## config.mk

```make
export PLATFORM = ihp-sg13g2
export DESIGN_NAME = bin2bcd_seq
export DESIGN_NICKNAME = d
export VERILOG_FILES = /design/src/rtl/bin2bcd_seq.sv
export SDC_FILE = /design/constraint.sdc
export NUM_CORES = 1
export LEC_CHECK = 0
export BUFFER_PORTS_ARGS = -buffer_cell sg13g2_buf_2
export CORE_MARGIN = 22
export CORE_UTILIZATION = 45
export CTS_CLUSTER_SIZE = 4
export DETAILED_ROUTE_END_ITERATION = 6
export PLACE_DENSITY = 0.68
export SKIP_CTS_REPAIR_TIMING = 1
export SLEW_MARGIN = 0
export SYNTH_ARGS = -nofsm -noshare
export SYNTH_HDL_FRONTEND = slang
export SYNTH_SLANG_ARGS = --single-unit
```

## constraint.sdc

```tcl
create_clock -name clk -period 4.23 [get_ports clk]
set_clock_uncertainty 0.05 [all_clocks]
set_input_delay 0.2115 -clock clk [delete_from_list [all_inputs] [get_ports clk]]
set_output_delay 0.2115 -clock clk [all_outputs]
set_load 0.05 [all_outputs]
```

## src/rtl/bin2bcd_seq.sv

```systemverilog
// bin2bcd_seq: sequential double-dabble binary-to-BCD converter.
// It converts one value in BIN_W shift cycles, then spends one cycle
// registering the result. The opcode travels with the value so that the
// display sees the digits and the opcode change on the same cycle.
// If the value needs more than DIGITS decimal digits, the output is
// saturated to all nines and the overflow flag is set.
module bin2bcd_seq #(
    parameter int BIN_W  = 32,
    parameter int DIGITS = 8
) (
    input  logic                  clk,
    input  logic                  rst,
    input  logic                  in_valid,
    output logic                  in_ready,
    input  logic [BIN_W-1:0]      bin_in,
    input  logic [6:0]            opcode_in,
    output logic [4*DIGITS-1:0]   bcd_out,
    output logic [6:0]            opcode_out,
    output logic                  out_valid,
    output logic                  overflow
);

    // Decimal digits needed to hold any BIN_W-bit value: ceil(BIN_W*log10(2)).
    // The scratch always keeps at least one digit above DIGITS, so the
    // overflow slice is never empty.
    localparam int SCR_CALC = (BIN_W * 30103 + 99999) / 100000;
    localparam int SCR_D    = (SCR_CALC > DIGITS) ? SCR_CALC : DIGITS + 1;
    localparam int SCR_W    = 4 * SCR_D;
    localparam int OUT_W    = 4 * DIGITS;
    localparam int CNT_W    = $clog2(BIN_W + 1);
    localparam logic [CNT_W-1:0] LAST_SHIFT = CNT_W'(BIN_W - 1);

    typedef enum logic [1:0] {
        ST_IDLE    = 2'd0,
        ST_CONVERT = 2'd1,
        ST_DONE    = 2'd2
    } state_t;

    state_t             state_r, state_s;
    logic [BIN_W-1:0]   bin_r, bin_s;
    logic [SCR_W-1:0]   scr_r, scr_s, adj_s;
    logic [CNT_W-1:0]   cnt_r, cnt_s;
    logic [6:0]         op_r, op_s;
    logic [OUT_W-1:0]   bcd_r, bcd_s;
    logic [6:0]         opc_r, opc_s;
    logic               ovf_r, ovf_s;
    logic               vld_r, vld_s;
    logic               rdy_r, rdy_s;

    // Double-dabble correction: add 3 to every BCD digit that is 5 or more,
    // so that the following left shift carries correctly into the next digit.
    function automatic logic [SCR_W-1:0] dabble_adjust(input logic [SCR_W-1:0] s);
        logic [SCR_W-1:0] r;
        r = s;
        for (int i = 0; i < SCR_D; i++) begin
            if (s[4*i +: 4] >= 4'd5) begin
                r[4*i +: 4] = s[4*i +: 4] + 4'd3;
            end else begin
                r[4*i +: 4] = s[4*i +: 4];
            end
        end
        return r;
    endfunction

    // Next-state logic, datapath updates and output register values.
    always_comb begin
        state_s = state_r;
        bin_s   = bin_r;
        scr_s   = scr_r;
        cnt_s   = cnt_r;
        op_s    = op_r;
        bcd_s   = bcd_r;
        opc_s   = opc_r;
        ovf_s   = ovf_r;
        vld_s   = 1'b0;
        adj_s   = dabble_adjust(scr_r);
        case (state_r)
            ST_IDLE: begin
                if (in_valid) begin
                    bin_s   = bin_in;
                    scr_s   = {SCR_W{1'b0}};
                    op_s    = opcode_in;
                    cnt_s   = {CNT_W{1'b0}};
                    state_s = ST_CONVERT;
                end else begin
                    state_s = ST_IDLE;
                end
            end
            ST_CONVERT: begin
                scr_s = {adj_s[SCR_W-2:0], bin_r[BIN_W-1]};
                bin_s = {bin_r[BIN_W-2:0], 1'b0};
                cnt_s = cnt_r + CNT_W'(1);
                if (cnt_r == LAST_SHIFT) begin
                    state_s = ST_DONE;
                end else begin
                    state_s = ST_CONVERT;
                end
            end
            ST_DONE: begin
                if (|scr_r[SCR_W-1:OUT_W]) begin
                    bcd_s = {DIGITS{4'h9}};
                    ovf_s = 1'b1;
                end else begin
                    bcd_s = scr_r[OUT_W-1:0];
                    ovf_s = 1'b0;
                end
                opc_s   = op_r;
                vld_s   = 1'b1;
                state_s = ST_IDLE;
            end
            default: begin
                state_s = ST_IDLE;
            end
        endcase
        rdy_s = (state_s == ST_IDLE);
    end

    // State, scratch and output registers; reset abandons any conversion.
    always_ff @(posedge clk or posedge rst) begin
        if (rst) begin
            state_r <= ST_IDLE;
            bin_r   <= {BIN_W{1'b0}};
            scr_r   <= {SCR_W{1'b0}};
            cnt_r   <= {CNT_W{1'b0}};
            op_r    <= 7'd0;
            bcd_r   <= {OUT_W{1'b0}};
            opc_r   <= 7'd0;
            ovf_r   <= 1'b0;
            vld_r   <= 1'b0;
            rdy_r   <= 1'b1;
        end else begin
            state_r <= state_s;
            bin_r   <= bin_s;
            scr_r   <= scr_s;
            cnt_r   <= cnt_s;
            op_r    <= op_s;
            bcd_r   <= bcd_s;
            opc_r   <= opc_s;
            ovf_r   <= ovf_s;
            vld_r   <= vld_s;
            rdy_r   <= rdy_s;
        end
    end

    assign in_ready   = rdy_r;
    assign bcd_out    = bcd_r;
    assign opcode_out = opc_r;
    assign out_valid  = vld_r;
    assign overflow   = ovf_r;

endmodule

```

# Yosys cells after proc, flatten, opt, wreduce, memory -nomap -nowiden
# Cells that the tools add are included.
[word_totals]
mem_bits_rw = 0
inputBits = 42
latchBits = 0
mem_bits_ro = 0
ff_bits = 129
output_inout_bits = 42
memories = 0
word_cells = 63
[op_classes]
magnitude_cmp = 10
mux = 22
div_mod_pow = 0
shift = 0
n_reduce_logical = 6
n_addsub = 11
bitwise = 0
eq_ne = 4
multipliers = 0
[op_table]
columns = ["cell", "n"]
rows = [
  ["40-bit one-hot mux with 2 select lines", 1],
  ["32-bit 2-to-1 mux", 2],
  ["32-bit one-hot mux with 2 select lines", 1],
  ["4-bit by 3-bit greater-or-equal comparator with 1-bit output (second input constant)", 10],
  ["40-bit 2-to-1 mux", 1],
  ["4-bit by 2-bit adder with 4-bit output (second input constant)", 9],
  ["4-bit 2-to-1 mux", 9],
  ["6-bit one-hot mux with 2 select lines", 1],
  ["8-bit OR reduction", 1],
  ["6-bit by 1-bit adder with 6-bit output (second input constant)", 1],
  ["6-bit by 5-bit == test with 1-bit output (second input constant)", 1],
  ["6-bit 2-to-1 mux", 1],
  ["2-bit zero test", 2],
  ["2-bit one-hot mux with 2 select lines", 1],
  ["2-bit AND reduction", 2],
  ["3-bit by 2-bit adder with 3-bit output (second input constant)", 1],
  ["1-bit 2-to-1 mux", 3],
  ["3-bit 2-to-1 mux", 1],
  ["2-bit by 1-bit == test with 1-bit output (second input constant)", 1],
  ["2-bit == test (second input constant)", 1],
  ["2-bit 2-to-1 mux", 1],
  ["2-bit inequality test (second input constant)", 1],
  ["2-bit nonzero test", 1],
]

# Logic depth before layout (Yosys ltp)
# Gate-level depths: netlist of run 1.
[logic_depth]
word_depth = 4
mapped_depth = 7
mapped_depth_nobuf = 4

# Worst setup path after synthesis of run 1
# No wires, ideal clock.
[synth_path]
path_type = "reg-to-reg"
from = "register scr_r[36]"
to = "register bcd_r[0] (netlist: bcd_out[0])"
slack_ps = 3313
path_stages_with_launch = 7
synth_period_minus_slack_ps = 917
path_buffers = 2
required_time_ps = 4058
arrival_time_ps = 745
setup_ps = 122
path_cell_list = "dfrbpq_1 nor4_2 nand3b_1 buf_4 buf_8 o21ai_1 o21ai_1"
[synth_via]
elab_chain_len = 2
[synth_lines]
columns = ["item", "line", "rtl"]
rows = [
  ["start: declaration", "41", "logic [SCR_W-1:0] scr_r, scr_s, adj_s;"],
  ["start signal: assignment", "123", "scr_r <= {SCR_W{1'b0}};"],
  ["start signal: assignment", "134", "scr_r <= scr_s;"],
  ["8-bit OR reduction", "100", "if (|scr_r[SCR_W-1:OUT_W]) begin"],
  ["32-bit 2-to-1 mux", "100", ""],
  ["end signal: assignment", "126", "bcd_r <= {OUT_W{1'b0}};"],
  ["end signal: assignment", "137", "bcd_r <= bcd_s;"],
  ["end: declaration", "44", "logic [OUT_W-1:0] bcd_r, bcd_s;"],
]
# Every way passes these cells.
# A chain may end at the register's enable or synchronous reset.

# Final worst setup path of run 1
[layout_path]
from = "register state_r[0]"
to = "register scr_r[11]"
[layout_via]
elab_chain_len = 3
word_cells_on_any_way = 6
cone_classes = "eq/ne (2); mux (1); reduce/logical (3)"
[layout_lines]
columns = ["item", "line", "rtl"]
rows = [
  ["start: declaration", "39", "state_t state_r, state_s;"],
  ["start signal: assignment", "132", "state_r <= state_s;"],
  ["2-bit by 1-bit == test with 1-bit output / 2-bit zero test (equally long branches)", "77", "case (state_r)"],
  ["2-bit nonzero test (no line) / 2-bit inequality test (equally long branches)", "--", ""],
  ["2-bit AND reduction (no line)", "--", ""],
]
# Parallel ways exist; a longest one is shown, timed or not.

==> results of run 1 <==
## kinds of logic (layout without fill, tap and decap cells)
| logic type | count (synthesis) | after routing | synth area share |
|---|---|---|---|
| simple gates | 165 | 165 | 0.1180 |
| compound gates | 142 | 142 | 0.1240 |
| flops | 129 | 129 | 0.5576 |
| buf+inv | 85 | 229 | 0.08484 |
| mux | 65 | 65 | 0.1041 |
| xor+xnor | 9 | 9 | 0.01153 |
## power by group
part | switching [mW] | internal [mW]
clock network | 0.441 | 1.12
logic | 0.354 | 0.399
registers | 0.243 | 2.16
total | 1.04 | 3.67
## how the worst max path moves through the flow
| stage | start | endpoint | slack, ns | cells past startpoint |
|---|---|---|---|---|
| global route | state_r[0]$_DFF_PP0_ | scr_r[11]$_DFFE_PP0P_ | 2.48 | 8 |
| finish | state_r[0]$_DFF_PP0_ | scr_r[11]$_DFFE_PP0P_ | 2.62 | 8 |
| detailed placement | rst | in_ready$_DFF_PP1_ | 2.63 | 6 |
| global placement | rst | bin_r[19]$_DFFE_PP0P_ | 2.68 | 6 |
| floorplan | rst | bcd_out[0]$_DFFE_PP0P_ | 1.55 | 1 |
| CTS | state_r[1]$_DFF_PP0_ | scr_r[11]$_DFFE_PP0P_ | 2.65 | 8 |
## state kept, by name (all words and copies together) (netlist names)
signal      flops
scr_r          40
bcd_out        32
bin_r          32
op_r            7
opcode_out      7
cnt_r           6
state_r         2
in_ready        1
out_valid       1
overflow        1
## routing by layer
metal | wire length [um] | track usage | up-vias
Metal5 | 4 | 0 | -
Metal4 | 494 | 0.002565 | 2
Metal3 | 7739 | 0.08953 | 83
Metal2 | 12020 | 0.1811 | 2109
Metal1 | - | - | 2419
## final cells by class
| type | instances | area [um2] |
|---|---|---|
| inverter | 27 | 148.8 |
| clock inverter | 1 | 5.443 |
| sequential | 129 | 6320 |
| fill | 1289 | 11190 |
| clock buffer | 49 | 1504 |
| multi-input combinational | 381 | 4053 |
| timing repair buffer | 152 | 1326 |
## metrics by stage
stage                     setup slack (ns)  instances  total power, mW  utilization
after floorplan                      1.555        595            3.032            -
after global placement               2.681        681            3.098       0.4773
after detailed placement             2.629        681            3.151       0.4773
after CTS                            2.651        731            4.720       0.5388
after global routing                 2.478        739            4.903       0.5441
final                                2.620        739            4.713       0.5441
## synthesized netlist by cell type
master and count:
inv_1 26, xor2_1 8, buf_1 22, or3_1 1, dfrbpq_1 129, nand2_1 78, a21o_1 12, or2_1 9
a221oi_1 10, nor3_1 15, buf_2 6, inv_2 1, nor2b_1 2, o21ai_1 99, nor4_2 1, nand3_1 13
nor2_1 25, a22oi_1 11, buf_8 18, and2_1 7, nand3b_1 1, xnor2_1 1, buf_4 12, a21oi_1 10
and4_1 1, nor2_2 1, nand2b_1 11, mux2_1 65
## tightest hold or removal path: cells and delay by family
| family | cells | cell delay, ns |
|---|---|---|
| compound gates | 2 | 0.12 |
| buf+inv | 1 | 0.06 |
==> out/results.ini, run 1 <==
[worst_hold_path]
whs_endpoint = bin_r[28]$_DFFE_PP0P_
worstHoldPathType = primary input to flip-flop
hold-path-cell-count = 3
min-delay-start = bin_in[28]

[placement]
place_congestion = 0.5261
placed_area_um2 = 11720
io_buffers = 83
dpl.hpwl_um = 15120

[critical_path]
path_max_fanout = 8
critPathLaunchType = flip-flop
timing.critical_path.buf_inv = 4
critPathArrivalTime_ns = 1.80
required_ns = 4.42
max_stage_delay_ns = 0.24
crit_path_cell_trace = nand2b_1 -> buf_1 -> buf_1 -> buf_1 -> buf_1 -> nor3_1 -> o21ai_1 -> nand2_1
reg2reg_from = state_r[0]$_DFF_PP0_
crit_family = buffers and inverters
end_kind = flip-flop
rrSetupSlack_ns = 2.62
path_common_cell = buf_1
regToRegEndpoint = scr_r[11]$_DFFE_PP0P_
path_class = flip-flop to flip-flop
r2r_cells = 8
slowest_stage = dfrbpq_1

[finish]
final_cell_mix = dfrbpq_1, o21ai_1, buf_2
num_antenna_cells = 0
drive_gt1_frac = 0.1827
syn2layout_area_growth_pct = 17.85
design_area_um2 = 13360
num-nets-final = 782
final_common_cell = dfrbpq_1

[logic_synthesis]
synth_area_per_cell_um2 = 19.05
synthTopCellsByArea = dfrbpq_1, mux2_1, o21ai_1
synth-seq-area-share = 0.5576
netlist_area_um2 = 11330
yosysTopAreaCell = dfrbpq_1
synthesis.instances = 595
synth_seq_cells = 129
syn-num-nets = 637
yosys.cell_types.count = 28
synth_top_area_frac = 0.5576
yosysWarnings = 1

[grt]
grt_max_degree = 17
grt_pass1_vias = 4725
antenna_found_initial = 0
grt_pass1_wl_um = 31960
grt_overflow_total = 0
track_usage = 0.06557

[routing]
avgRoutedWirePerCell_um = 27.42
ant_nets = 0
vias = 4613
drt_wl_total_um = 20260
first_pass_iters = 4
initialDrtViolationCount = 294
routed_via_density = 6.242
drc = 0

[cts]
clk_latency_ns = 0.36
root_buffer = buf_8
clockBufferDepth = 3
cts_buffers = 49
cts_max_level = 5
clkTransAtPathRegs_ns = 0.03
cts_tree = built
clock-sinks = 129

[job]
drv_cap = 0

[sta]
period_share = 0.3806
fmaxAchievable_mhz = 621.2
fin_crit_ns = 1.610
drv_fanout = 1
hold_viol_final = 0
rsz0062_at_grt = no
relSlewSlack = 0.7045
final_max_slew_viol_count = 0
max_slew.worst_pin.slew_ns = 0.7411
tns_ns = 0
hold_ws_ns = 0.02040
setup_violations = 0

[floorplanning]
nWellTaps = 0
core_um2 = 24550
dieArea_um2 = 41090
die_w_um = 202.7
start_util = 0.4617
rows = 41
ioPinCount = 84
die_h_um = 202.7

[power_and_ir_drop]
vdd_drop_max_uv = 4060
powerDensity_nw_per_um2 = 352.8
power_leakage_nw = 805.2

[outcome]
status = complete, but fails checks
violations = fanout limit

Power figures use the tool's default switching activity.
==> run 2: changes to the inputs <==
- PLACE_DENSITY: 0.68 -> 0.71
- clock period: 4.23 -> 1.3 ns (I/O delays scaled with it)
==> out/results.ini, run 2 (synthesized netlist as in run 1, its figures left out) <==
[outcome]
status = complete, but fails checks
violations = fanout limit

[routing]
metal4_length_um = 824  ; +67%
metal3_length_um = 7814  ; +0.97%
drt_wl_total_um = 21290  ; +5.1%
initialDrtViolationCount = 289  ; -1.7%
vias = 4944  ; +7.2%
ant_nets = 0  ; unchanged
routed_via_density = 6.250  ; +0.13%
first_pass_iters = 4  ; unchanged
drc = 0  ; unchanged
avgRoutedWirePerCell_um = 26.91  ; -1.9%
drt-metal2-wl_um = 12610  ; +4.9%

[grt]
grt_overflow_total = 0  ; unchanged
grt_pass1_wl_um = 32450  ; +1.5%
grt_max_degree = 17  ; unchanged
grt_pass1_vias = 4790  ; +1.4%
track_usage = 0.06714  ; +0.001568
antenna_found_initial = 0  ; unchanged

[cts]
clk_latency_ns = 0.37  ; about the same
clock-sinks = 129  ; unchanged
cts_tree = built
root_buffer = buf_8
cts_buffers = 49  ; unchanged
clkTransAtPathRegs_ns = 0.02  ; about the same
cts_max_level = 5  ; unchanged
clockBufferDepth = 3  ; unchanged

[placement]
placed_area_um2 = 11970  ; +2.2%
place_congestion = 0.5069  ; -3.6%
dp_cells = 701  ; +2.9%
dpl.hpwl_um = 15190  ; +0.43%
io_buffers = 83  ; unchanged

[finish]
num_antenna_cells = 0  ; unchanged
drive_gt1_frac = 0.1985  ; +0.01580
layoutNonFillerInstCount = 791  ; +7.0%
largest_reg_flops = 40  ; unchanged
seqCellArea_um2 = 6320  ; unchanged
regMostFlops = scr_r
num-nets-final = 834  ; +6.6%
fillCellCount = 1228  ; -4.7%
final_cell_mix = dfrbpq_1, o21ai_1, buf_2
design_area_um2 = 14140  ; +5.9%
syn2layout_area_growth_pct = 24.78
multi_input_comb_area_um2 = 4053  ; unchanged
final_common_cell = dfrbpq_1

[power_and_ir_drop]
power_leakage_nw = 771.0  ; -4.2%
vdd_drop_max_uv = 11870  ; +190%
powerDensity_nw_per_um2 = 1097  ; +210%
fin_total_pwr_mw = 15.51  ; +230%

[sta]
fmaxAchievable_mhz = 830.4  ; +34%
hold_ws_ns = 0.06607  ; +0.04568 ns
drv_fanout = 1  ; unchanged
final_max_slew_viol_count = 0  ; unchanged
relSlewSlack = 0.9067  ; +0.2022
rsz0062_at_grt = no
fin_crit_ns = 1.204  ; -0.4055 ns
period_share = 0.9264  ; +0.5458
setup_violations = 0  ; unchanged
max_slew.worst_pin.slew_ns = 0.2339  ; -0.5071 ns
hold_viol_final = 0  ; unchanged
tns_ns = 0  ; unchanged

[floorplanning]
nWellTaps = 0  ; unchanged
ioPinCount = 84  ; unchanged
die_h_um = 202.7  ; unchanged
dieArea_um2 = 41090  ; unchanged
die_w_um = 202.7  ; unchanged
start_util = 0.4617  ; unchanged
rows = 41  ; unchanged
core_um2 = 24550  ; unchanged

[worst_hold_path]
hold-path-cell-count = 5  ; +2
worstHoldPathType = primary input to flip-flop

[critical_path]
path_max_fanout = 8  ; unchanged
path_class = flip-flop to flip-flop
path_common_cell = buf_1
required_ns = 1.49  ; -2.93 ns
max_stage_delay_ns = 0.21  ; -0.03 ns
critPathArrivalTime_ns = 1.40  ; -0.40 ns
crit_path_cell_trace = buf_1 -> o21ai_1 -> buf_1 -> buf_1 -> mux2_1
critPathLaunchType = flip-flop
slowest_stage = buf_1
r2r_cells = 5  ; -3
end_kind = flip-flop

[job]
drv_cap = 0  ; unchanged

-- run 2: per-stage QoR --
stage	setup slack [ns]	util
after floorplan	0.3831	-
after global placement	0.1860	0.4877
after detailed placement	0.1319	0.4877
after CTS	0.09594	0.5492
after global routing	0.01609	0.5761
final	0.09572	0.5761
-- run 2: path summary, 6_finish.rpt --
kind                                               from                 endpoint  slack [ns]
worst max register to register     state_r[0]$_DFF_PP0_     bin_r[1]$_DFFE_PP0P_         0.1
worst max-delay path               state_r[0]$_DFF_PP0_     bin_r[1]$_DFFE_PP0P_         0.1
max in group asynchronous                           rst    scr_r[15]$_DFFE_PP0P_        0.46
worst min register to register  bcd_out[29]$_DFFE_PP0P_  bcd_out[29]$_DFFE_PP0P_        0.23
min in group asynchronous                           rst    bin_r[12]$_DFFE_PP0P_        0.35
worst min-delay path                           in_valid    scr_r[32]$_DFFE_PP0P_        0.07
-- run 2: layout make-up --
cell class	instances	area share
Sequential cell	129	0.4468
Multi-Input combinational cell	381	0.2866
Timing Repair Buffer	204	0.1489
Clock buffer	49	0.1064
Inverter	27	0.01090
Clock inverter	1	0.0003849
-- run 2: layer usage --
| layer | global-route usage | vias to the layer above | share of wire |
|---|---|---|---|
| Metal5 | 0 | - | 0.0016 |
| Metal4 | 0.0009618 | 2 | 0.039 |
| Metal3 | 0.08795 | 142 | 0.37 |
| Metal2 | 0.1919 | 2285 | 0.59 |
| Metal1 | - | 2515 | - |
-- run 2: critical path, delay by kind of cell, from the launching register on --
family	cells	cell delay [ns]
muxes	1	0.21
AOI/OAI and AO/OA	1	0.16
buffers and inverters	3	0.47
DFF	1	0.19
-- run 2: where the power goes --
group	total (mW)	switching, mW	internal (mW)
logic	2.64	1.24	1.40
clock network	5.09	1.45	3.64
registers	7.79	0.769	7.02
total	15.5	3.45	12.1
==> run 3: changes to the inputs <==
- PLACE_DENSITY: 0.71 -> 0.69
==> out/results.ini, run 3 (synthesized netlist as in run 1, its figures left out) <==
[finish]
final_cell_mix = dfrbpq_1, buf_2, o21ai_1
largest_reg_flops = 40  ; unchanged
multi_input_comb_area_um2 = 4053  ; unchanged
layoutNonFillerInstCount = 788  ; -0.38%
design_area_um2 = 14060  ; -0.59%
final_common_cell = dfrbpq_1
num_antenna_cells = 0  ; unchanged
utilization = 0.5727  ; -0.003400
fillCellCount = 1264  ; +2.9%
drive_gt1_frac = 0.1980  ; -0.0005134
regMostFlops = scr_r
seqCellArea_um2 = 6320  ; unchanged
syn2layout_area_growth_pct = 24.04
num-nets-final = 831  ; -0.36%

[power_and_ir_drop]
powerDensity_nw_per_um2 = 1100  ; +0.25%
power_leakage_nw = 768.4  ; -0.33%
vdd_drop_max_uv = 20410  ; +72%
fin_total_pwr_mw = 15.46  ; -0.34%

[cts]
root_buffer = buf_8
cts_buffers = 49  ; unchanged
clk_latency_ns = 0.37  ; about the same
cts_tree = built
clkTransAtPathRegs_ns = 0.02  ; about the same
clock-sinks = 129  ; unchanged
clockBufferDepth = 3  ; unchanged
cts_max_level = 5  ; unchanged

[sta]
rsz0062_at_grt = no
setup_ws_ns = 0.1469  ; +0.05114 ns
final_max_slew_viol_count = 0  ; unchanged
tns_ns = 0  ; unchanged
max_slew.worst_pin.slew_ns = 0.2365  ; +0.002516 ns
setup_violations = 0  ; unchanged
relSlewSlack = 0.9057  ; -0.001003
hold_ws_ns = 0.1059  ; +0.03987 ns
fmaxAchievable_mhz = 867.2  ; +4.4%
drv_fanout = 1  ; unchanged
period_share = 0.8870  ; -0.03934
fin_crit_ns = 1.153  ; -0.05114 ns
hold_viol_final = 0  ; unchanged

[critical_path]
end_kind = flip-flop
reg2reg_from = state_r[0]$_DFF_PP0_
path_class = flip-flop to flip-flop
r2r_cells = 6  ; +1
rrSetupSlack_ns = 0.15  ; +0.05 ns
regToRegEndpoint = scr_r[29]$_DFFE_PP0P_
critPathLaunchType = flip-flop
critPathArrivalTime_ns = 1.35  ; -0.05 ns
path_max_fanout = 8  ; unchanged
required_ns = 1.50  ; about the same

[routing]
first_pass_iters = 4  ; unchanged
vias = 4851  ; -1.9%
ant_nets = 0  ; unchanged
initialDrtViolationCount = 182  ; -37%
avgRoutedWirePerCell_um = 26.72  ; -0.72%
routed_via_density = 6.156  ; -1.5%
drt_wl_total_um = 21050  ; -1.1%
drc = 0  ; unchanged

[placement]
placed_area_um2 = 11890  ; -0.71%
io_buffers = 83  ; unchanged
place_ws_ns = 0.08940  ; -0.04251 ns
place_congestion = 0.5333  ; +5.2%
dp_cells = 697  ; -0.57%
dpl.hpwl_um = 14950  ; -1.6%

[floorplanning]
start_util = 0.4617  ; unchanged
die_h_um = 202.7  ; unchanged
ioPinCount = 84  ; unchanged
die_w_um = 202.7  ; unchanged
rows = 41  ; unchanged
nWellTaps = 0  ; unchanged
dieArea_um2 = 41090  ; unchanged
core_um2 = 24550  ; unchanged

[worst_hold_path]
min-delay-start = in_valid
worstHoldPathType = primary input to flip-flop
whs_endpoint = scr_r[14]$_DFFE_PP0P_
hold-path-cell-count = 6  ; +1

[grt]
grt_pass1_vias = 4897  ; +2.2%
grt_pass1_wl_um = 32770  ; +1.0%
grt_max_degree = 17  ; unchanged
track_usage = 0.06770  ; +0.0005618
grt_overflow_total = 0  ; unchanged
antenna_found_initial = 0  ; unchanged

[job]
drv_cap = 0  ; unchanged

[outcome]
status = complete, but fails checks
violations = fanout limit

[run 3: layout make-up]
class | count | share of cell area
clock buffer | 49 | 0.1070
clock inverter | 1 | 0.0003871
inverter | 27 | 0.01097
sequential | 129 | 0.4495
timing repair buffer | 201 | 0.1439
multi-input combinational | 381 | 0.2883
[run 3: worst max path at each step]
stage                          start                      to  depth (start not counted)
2_1_floorplan  scr_r[36]$_DFFE_PP0P_  bcd_out[0]$_DFFE_PP0P_                          6
3_3_place_gp    state_r[0]$_DFF_PP0_   scr_r[30]$_DFFE_PP0P_                          6
3_5_place_dp    state_r[0]$_DFF_PP0_   scr_r[29]$_DFFE_PP0P_                          5
4_1_cts         state_r[0]$_DFF_PP0_   scr_r[29]$_DFFE_PP0P_                          5
5_1_grt         state_r[0]$_DFF_PP0_   scr_r[11]$_DFFE_PP0P_                          6
6_report        state_r[0]$_DFF_PP0_   scr_r[29]$_DFFE_PP0P_                          6
[run 3: report_power, final]
part	internal, mW	switching (mW)
logic	1.39	1.20
clock network	3.64	1.45
registers	7.02	0.765
total	12.0	3.41
[run 3: metal layers]
metal   GRT usage  up-vias  part of all wire  routed length, um
Metal5          0        -                 0                  0
Metal4   0.001924        0             0.031                647
Metal3    0.09796      104              0.40               8435
Metal2     0.1806     2227              0.57              11970
Metal1          -     2520                 -                  -
[run 3: critical path, stage by stage (launching register included)]
cell	delay, ns
dfrbpq_1	0.22
o21ai_1	0.11
buf_2	0.13
buf_8	0.09
buf_1	0.13
buf_1	0.17
a21o_1	0.14
